--- src/rtl/bnn_pkg.sv ---
// Shared types and helpers for the BNN parameter loader: FSM state encoding,
// byte widths and the chain-length computation.
package bnn_pkg;

    typedef enum logic [1:0] {
        ST_IDLE  = 2'd0,
        ST_LOAD  = 2'd1,
        ST_SHIFT = 2'd2,
        ST_DONE  = 2'd3
    } state_t;

    localparam int unsigned BYTE_W     = 8;
    localparam int unsigned BYTE_CNT_W = 4;

    function automatic int unsigned chain_bits(input int unsigned neurons,
                                               input int unsigned inputs,
                                               input int unsigned bias_bits);
        return neurons * (inputs + bias_bits);
    endfunction

endpackage

--- src/rtl/bnn_param_loader_if.sv ---
// Configuration byte stream (valid/ready) between the host side and the loader.
interface bnn_param_loader_if;
    import bnn_pkg::*;

    logic [BYTE_W-1:0] in_data;
    logic              in_valid;
    logic              in_ready;

    modport master (output in_data, in_valid, input in_ready);
    modport slave  (input in_data, in_valid, output in_ready);

endinterface

--- src/rtl/bnn_readback_collector.sv ---
// Collects old chain bits falling out of the tail into bytes, MSB first,
// left-aligning the final partial group. Used only with PARAM_READBACK_EN.
module bnn_readback_collector
    import bnn_pkg::*;
(
    input  logic              clk,
    input  logic              reset,
    input  logic              shift_en,
    input  logic              bit_in,
    input  logic              last,
    output logic [BYTE_W-1:0] rb_data,
    output logic              rb_valid
);

    logic [BYTE_W-1:0]     col;
    logic [BYTE_W-1:0]     col_c;
    logic [BYTE_CNT_W-1:0] cnt;
    logic [BYTE_CNT_W-1:0] cnt_c;

    assign col_c = {col[BYTE_W-2:0], bit_in};
    assign cnt_c = cnt + BYTE_CNT_W'(1);

    // Emit on a full byte or on the final shift of the load, zero-padded low.
    always_ff @(posedge clk) begin
        if (reset) begin
            col      <= '0;
            cnt      <= '0;
            rb_data  <= '0;
            rb_valid <= 1'b0;
        end else begin
            rb_valid <= 1'b0;
            if (shift_en) begin
                if (cnt_c == BYTE_CNT_W'(BYTE_W) || last) begin
                    rb_data  <= col_c << (BYTE_CNT_W'(BYTE_W) - cnt_c);
                    rb_valid <= 1'b1;
                    col      <= '0;
                    cnt      <= '0;
                end else begin
                    col <= col_c;
                    cnt <= cnt_c;
                end
            end
        end
    end

endmodule

--- src/rtl/bnn_param_loader.sv ---
// Serialises configuration bytes into a daisy-chain of binary neurons, one bit
// per clock with setup strobe. Optional readback of old contents: PARAM_READBACK_EN.
module bnn_param_loader
    import bnn_pkg::*;
#(
    parameter int unsigned NEURONS   = 4,
    parameter int unsigned INPUTS    = 8,
    parameter int unsigned BIAS_BITS = 3
) (
    input  logic              clk,
    input  logic              reset,
    input  logic              start,
    bnn_param_loader_if.slave cfg,
    output logic              setup,
    output logic              param_out,
    input  logic              chain_in,
    output logic              busy,
    output logic              done,
    output logic [BYTE_W-1:0] rb_data,
    output logic              rb_valid
);

    localparam int unsigned CHAIN_BITS = chain_bits(NEURONS, INPUTS, BIAS_BITS);
    localparam int unsigned BIT_CNT_W  = $clog2(CHAIN_BITS + 1);

    state_t state;
    state_t next_state;

    logic [BYTE_W-1:0]     sr;
    logic [BYTE_W-1:0]     sr_nxt;
    logic [BYTE_CNT_W-1:0] byte_bits;
    logic [BYTE_CNT_W-1:0] byte_bits_nxt;
    logic [BIT_CNT_W-1:0]  sent;
    logic [BIT_CNT_W-1:0]  sent_nxt;
    logic [BIT_CNT_W-1:0]  remain_c;
    logic [BYTE_CNT_W-1:0] first_bits_c;
    logic                  accept_c;
    logic                  last_bit_c;
    logic                  last_shift_c;
    logic                  ready_nxt;
    logic                  busy_nxt;
    logic                  setup_nxt;
    logic                  pout_nxt;
    logic                  done_nxt;

    assign accept_c     = cfg.in_valid & cfg.in_ready;
    assign remain_c     = BIT_CNT_W'(CHAIN_BITS) - sent;
    assign first_bits_c = (remain_c >= BIT_CNT_W'(BYTE_W)) ? BYTE_CNT_W'(BYTE_W)
                                                           : BYTE_CNT_W'(remain_c);
    assign last_bit_c   = (byte_bits == BYTE_CNT_W'(1));
    assign last_shift_c = (state == ST_SHIFT) && last_bit_c &&
                          (sent + BIT_CNT_W'(1) == BIT_CNT_W'(CHAIN_BITS));

    always_ff @(posedge clk) begin
        if (reset) state <= ST_IDLE;
        else       state <= next_state;
    end

    always_comb begin
        next_state = state;
        case (state)
            ST_IDLE, ST_DONE: if (start) next_state = ST_LOAD;
            ST_LOAD:          if (accept_c) next_state = ST_SHIFT;
            ST_SHIFT:         if (last_bit_c) next_state = last_shift_c ? ST_DONE : ST_LOAD;
            default:          next_state = ST_IDLE;
        endcase
    end

    // Outputs decoded from the upcoming state so the registers line up with it.
    always_comb begin
        ready_nxt = 1'b0;
        busy_nxt  = 1'b0;
        setup_nxt = 1'b0;
        pout_nxt  = 1'b0;
        done_nxt  = 1'b0;
        case (next_state)
            ST_LOAD:  begin ready_nxt = 1'b1; busy_nxt = 1'b1; end
            ST_SHIFT: begin setup_nxt = 1'b1; busy_nxt = 1'b1; pout_nxt = sr_nxt[BYTE_W-1]; end
            ST_DONE:  done_nxt = 1'b1;
            default:  ;
        endcase
    end

    always_comb begin
        sr_nxt        = sr;
        byte_bits_nxt = byte_bits;
        sent_nxt      = sent;
        case (state)
            ST_IDLE, ST_DONE: if (start) sent_nxt = '0;
            ST_LOAD: if (accept_c) begin
                sr_nxt        = cfg.in_data;
                byte_bits_nxt = first_bits_c;
            end
            ST_SHIFT: begin
                sr_nxt        = {sr[BYTE_W-2:0], 1'b0};
                byte_bits_nxt = byte_bits - BYTE_CNT_W'(1);
                sent_nxt      = sent + BIT_CNT_W'(1);
            end
            default: ;
        endcase
    end

    always_ff @(posedge clk) begin
        if (reset) begin
            sr           <= '0;
            byte_bits    <= '0;
            sent         <= '0;
            cfg.in_ready <= 1'b0;
            busy         <= 1'b0;
            setup        <= 1'b0;
            param_out    <= 1'b0;
            done         <= 1'b0;
        end else begin
            sr           <= sr_nxt;
            byte_bits    <= byte_bits_nxt;
            sent         <= sent_nxt;
            cfg.in_ready <= ready_nxt;
            busy         <= busy_nxt;
            setup        <= setup_nxt;
            param_out    <= pout_nxt;
            done         <= done_nxt;
        end
    end

`ifdef PARAM_READBACK_EN
    bnn_readback_collector u_rb (
        .clk      (clk),
        .reset    (reset),
        .shift_en (state == ST_SHIFT),
        .bit_in   (chain_in),
        .last     (last_shift_c),
        .rb_data  (rb_data),
        .rb_valid (rb_valid)
    );
`else
    logic unused_c;
    assign unused_c = chain_in ^ last_shift_c;
    assign rb_data  = '0;
    assign rb_valid = 1'b0;
`endif

endmodule

--- src/flat_wrapper.sv ---
// flat-port wrapper written by rule: the top's interface ports become plain ports
module bnn_param_loader_flat import bnn_pkg::*;
#(
    parameter int unsigned NEURONS   = 4,
    parameter int unsigned INPUTS    = 8,
    parameter int unsigned BIAS_BITS = 3
)
  (clk, reset, start, setup, param_out, chain_in, busy, done, rb_data, rb_valid, cfg_in_data, cfg_in_valid, cfg_in_ready);
  bnn_param_loader_if cfg_i ();
  input  logic clk;
  input  logic reset;
  input  logic start;
  output logic setup;
  output logic param_out;
  input  logic chain_in;
  output logic busy;
  output logic done;
  output logic [BYTE_W-1:0] rb_data;
  output logic rb_valid;
  input wire logic [$bits(cfg_i.in_data)-1:0] cfg_in_data;
  input wire logic [$bits(cfg_i.in_valid)-1:0] cfg_in_valid;
  output wire logic [$bits(cfg_i.in_ready)-1:0] cfg_in_ready;
  assign cfg_i.in_data = cfg_in_data;
  assign cfg_i.in_valid = cfg_in_valid;
  assign cfg_in_ready = cfg_i.in_ready;
  bnn_param_loader #(.NEURONS(NEURONS), .INPUTS(INPUTS), .BIAS_BITS(BIAS_BITS)) u_core (.clk(clk), .reset(reset), .start(start), .cfg(cfg_i), .setup(setup), .param_out(param_out), .chain_in(chain_in), .busy(busy), .done(done), .rb_data(rb_data), .rb_valid(rb_valid));
endmodule
--- config.mk ---
export PLATFORM = ihp-sg13g2
export DESIGN_NAME = bnn_param_loader_flat
export DESIGN_NICKNAME = d
export VERILOG_FILES = /design/src/rtl/bnn_pkg.sv /design/src/rtl/bnn_param_loader_if.sv /design/src/rtl/bnn_readback_collector.sv /design/src/rtl/bnn_param_loader.sv /design/src/flat_wrapper.sv
export SDC_FILE = /design/constraint.sdc
export NUM_CORES = 1
export LEC_CHECK = 0
export BUFFER_PORTS_ARGS = -buffer_cell sg13g2_buf_2
export CAP_MARGIN = 20
export CORE_ASPECT_RATIO = 0.8
export CORE_MARGIN = 24
export CORE_UTILIZATION = 54
export DETAILED_ROUTE_END_ITERATION = 7
export PLACE_DENSITY_LB_ADDON = 0.2
export SETUP_SLACK_MARGIN = 0.05
export SLEW_MARGIN = 30
export SYNTH_ARGS = -nofsm -noshare
export SYNTH_HDL_FRONTEND = slang
export SYNTH_SLANG_ARGS = --single-unit
--- constraint.sdc ---
create_clock -name clk -period 1.35 [get_ports clk]
set_clock_uncertainty 0.1 [all_clocks]
set_input_delay 0.27 -clock clk [delete_from_list [all_inputs] [get_ports clk]]
set_output_delay 0.27 -clock clk [all_outputs]
set_load 0.02 [all_outputs]
==> results.txt <==
The flow ran to the end, and the final reports show no timing, DRC or antenna violations. Total half-perimeter wirelength after legalization and detailed placement: 3.79 mm. Type of origin of the critical path: a flip-flop. Setup repair after global routing left no endpoint under its margin. In this run the cell area of the synthesized design comes to 2610 sq um.

At the end of routability-driven placement, the weighted congestion stood at 0.512. TritonCTS built the clock tree. For this run, the register share of the synthesized area comes to 47.0%. Cells with a size suffix above 1 make up 14.0% of the layout. The number of distinct library cells after synthesis came out at 32.

In this run the most critical hold path is launched from cfg_in_data[0]. The first global-routing pass estimated 7.52 mm of wire. In this run the tool buffered the top-level ports with 16 buffer cells. During I/O placement, the number of pins put on the boundary was 27. Power spread over the standard cell area amounts to 486 nW/um^2. The tree built by TritonCTS fans out to 25 sinks. The via count of the first global-routing pass is 1275, and the total count of max-transition violations in the final report is 0. The die is 110 um tall. The repair_antennas step left the layout with diodes totalling 0. Global routing consumed, over all layers together, 4.74% of the routing resources. Setup total negative slack on the finished layout was measured at 0 ns. Dividing the detail-routed wire length by the instance count gives 20.9 um. The count of endpoints failing hold in the final timing report is 0, and the synthesized instance count is 171. The logs give 1 for the Yosys warning count and 0 for the total congestion overflow after global routing. Worst hold-check path type: input port to flip-flop.

The tools report the CTS root buffer as sg13g2_buf_4. Measured in cells, the most critical reg-to-reg path has a length of 5. The net count of the finished layout is 234.

The number of maximum-capacitance constraint violations was 0; the synthesis-to-layout area growth was 15.0%. The maximum ir drop on the vdd rail is 0.00585 V. Once the clock tree was built, the setup fixing pass inserted 0 buffers.

The tools report the endpoint of the worst hold-timing path as u_core.sr[0]. The tools report the number of max-fanout violations in the final report as 0. The slowest stage of the critical path belongs to the cell sg13g2_dfrbpq_1. The total instance count after detailed placement was 214; the xor and xnor area share after synthesis was 1.11%.

The wire length on Metal3 was 2.22 mm; the fraction of the mapped netlist area in compound gates was 19.1%. The kind of cell with the highest combined delay along the critical path is simple AND/OR/NAND/NOR gates. The worst setup path is captured at a flip-flop. Once placement finished, the instance area stood at 2910 sq um. In the layout the commonest cells are sg13g2_dfrbpq_1 (25), sg13g2_tiehi (25), sg13g2_a21oi_1 (22). The setup check on the worst reg-to-reg path leaves a slack of 0.17 ns. The synthesized netlist devotes 24.0% of its cell area to simple gates. Data arrives at the worst endpoint at 1.14 ns. The critical path is of the flip-flop to flip-flop type. Maximum level of the CTS H-tree: 2.

The finished layout holds 222 standard cells, fillers aside. The number of buffers inserted during clock tree synthesis is 5, and the worst hold slack is 0.159 ns. The logs give 13800 sq um for the area enclosed by the die boundary and 4.65 mm for the total length of routed wires. Once the floorplan was initialized, standard cells occupied 59.5% of the core. Number of buffers and inverters on the critical path: 1.

For the pin with the worst max-slew slack, the measured transition is 0.233 ns. The number of detailed-route iterations in the first pass was 4; the synthesized area per cell was 15.2 sq um. The number of nets still failing antenna checks after routing came out at 0. The detailed router placed 1316 vias in this run. The synthesized flop and latch total came out at 25.

In this run, the number of DRC markers left after iteration 0 of detailed routing was 102. Measured on the finished design, the core utilization comes to 68.4%. The design received a total of 0 well taps at floorplan.

The portion of synthesized area spent on multiplexers is 0%. The leakage power of the design was 96.8 nW; the peak per-stage delay on the critical path was 0.21 ns. The startpoint identified for the worst register-to-register timing path is u_core.state[1]. For this block, wires on Metal2 add up to 2.19 mm. The tools report the critical register-to-register path endpoint as u_core.sr[3]. The clock tree buffer depth was 2.

The worst slew margin relative to its limit is 90.7%, and the clock latency at the later pin of the worst-skew pair is 0.19 ns. The clock-pin slew on the worst setup and hold paths is 0.05 ns, and the finished layout cell area is 3000 sq um. The critical path goes through nand3b_1 > nor2_2 > buf_1 > a22oi_1 > a21oi_1. For the final routed DRC violation total, the log shows 0.

By area, the combinational part of the netlist is dominated by simple AND/OR/NAND/NOR gates. The via density per instance is 5.93, and the number of gates resized after CTS is 0. The depth of the worst hold-timing path was 3. The final critical path takes up 87.1% of the cycle. The largest driver fanout on the critical path is 7.

Fill cells in the final layout number 224. For the final setup violation count, the log shows 0. Quantity of hold-fixing buffers added after cts: 0. The number of antenna violations at the first check in global routing was 0; the number of placement rows was 15. STA puts the critical path data required time at 1.31 ns. The floorplan step set the die width to 126 um.

The worst path in the final design needs a cycle of 1.18 ns, including I/O delays and setup. The core region is 4380 sq um. Summed over all nets, wire length on Metal4 after detailed routing comes to 236 um. Timing would allow up to 0.851 GHz. Entering global routing, the biggest net connects 9 pins.
[layout make-up]
class / count / area, sq um / area share [%]
clock buffers: 5 / 72.6 / 2.42
multi-input cells: 118 / 1150 / 38.4
repair buffers: 28 / 236 / 7.87
clock inverters: 3 / 16.3 / 0.545
inverters: 9 / 49.0 / 1.63
flip-flops and latches: 25 / 1220 / 40.9
tie cells: 34 / 247 / 8.23
[flip-flops by register name, summed over array words and instances, names as in the netlist]
name / count
u_core.state: 2
u_core.byte_bits: 4
u_core.setup: 1
u_core.busy: 1
u_core.sr: 8
u_core.done: 1
u_core.cfg.in_ready: 1
u_core.param_out: 1
u_core.sent: 6
[synth_stat cells (all sizes together)]
master	instances	share of area (%)
buf	17	6.4
inv	9	1.9
nand2	12	3.3
nor3	6	2.1
nand2b	4	1.4
nand3b	4	1.9
nor2	15	4.5
o21ai	11	3.8
and4	2	1.2
xnor2	1	0.56
dfrbpq	25	47
a221oi	3	1.7
and2	6	2.1
nand4	4	1.7
nor4	3	1.7
xor2	1	0.56
tiehi	1	0.28
nor2b	3	1.2
nand3	4	1.4
or2	3	1.0
a21o	3	1.5
a22oi	8	3.3
tielo	1	0.28
or3	1	0.56
a21oi	24	8.8
[metrics by stage]
step / worst slack [ns] / power, W
floorplan: 0.342 / 0.00113
global placement: 0.141 / 0.00116
detailed placement: 0.0914 / 0.00116
CTS: 0.182 / 0.00146
global route: 0.0913 / 0.00151
finish: 0.175 / 0.00146
[metal layers]
metal	share of wire (%)	global-route usage (%)	vias to the layer above
Metal5	0	0	-
Metal4	5.1	0	0
Metal3	48	8.05	55
Metal2	47	11.2	584
Metal1	-	-	677
[tightest hold or removal path, stage by stage]
cell,delay [ns]
sg13g2_buf_2,0.06
sg13g2_nand2_1,0.04
sg13g2_a21oi_1,0.06
[worst max-delay path by stage]
stage	slack [ns]	from	endpoint	cells after the start
global placement	0.14	cfg_in_valid	u_core.sr[2]	6
detailed placement	0.09	cfg_in_valid	u_core.sr[3]	6
CTS	0.18	u_core.state[1]	u_core.sr[3]	5
finish	0.17	u_core.state[1]	u_core.sr[3]	5
floorplan	0.34	u_core.state[1]	u_core.sent[3]	5
global route	0.09	u_core.state[1]	u_core.sr[2]	5
[report_power, final]
| group | total [W] | switching [W] | internal (W) |
|---|---|---|---|
| Sequential | 0.00104 | 0.0000101 | 0.00102 |
| Combinational | 0.000117 | 0.0000778 | 0.0000389 |
| Clock | 0.000304 | 0.000161 | 0.000144 |
| Total | 0.00146 | 0.000249 | 0.00121 |
[logic make-up (layout without fill, tap and decap cells)]
kind of cell | Yosys count | in the layout
buf+inv | 26 | 45
simple gates | 67 | 67
xor+xnor | 2 | 2
other cells | 2 | 34
compound gates | 49 | 49
flops | 25 | 25
Power figures use the tool's default switching activity.
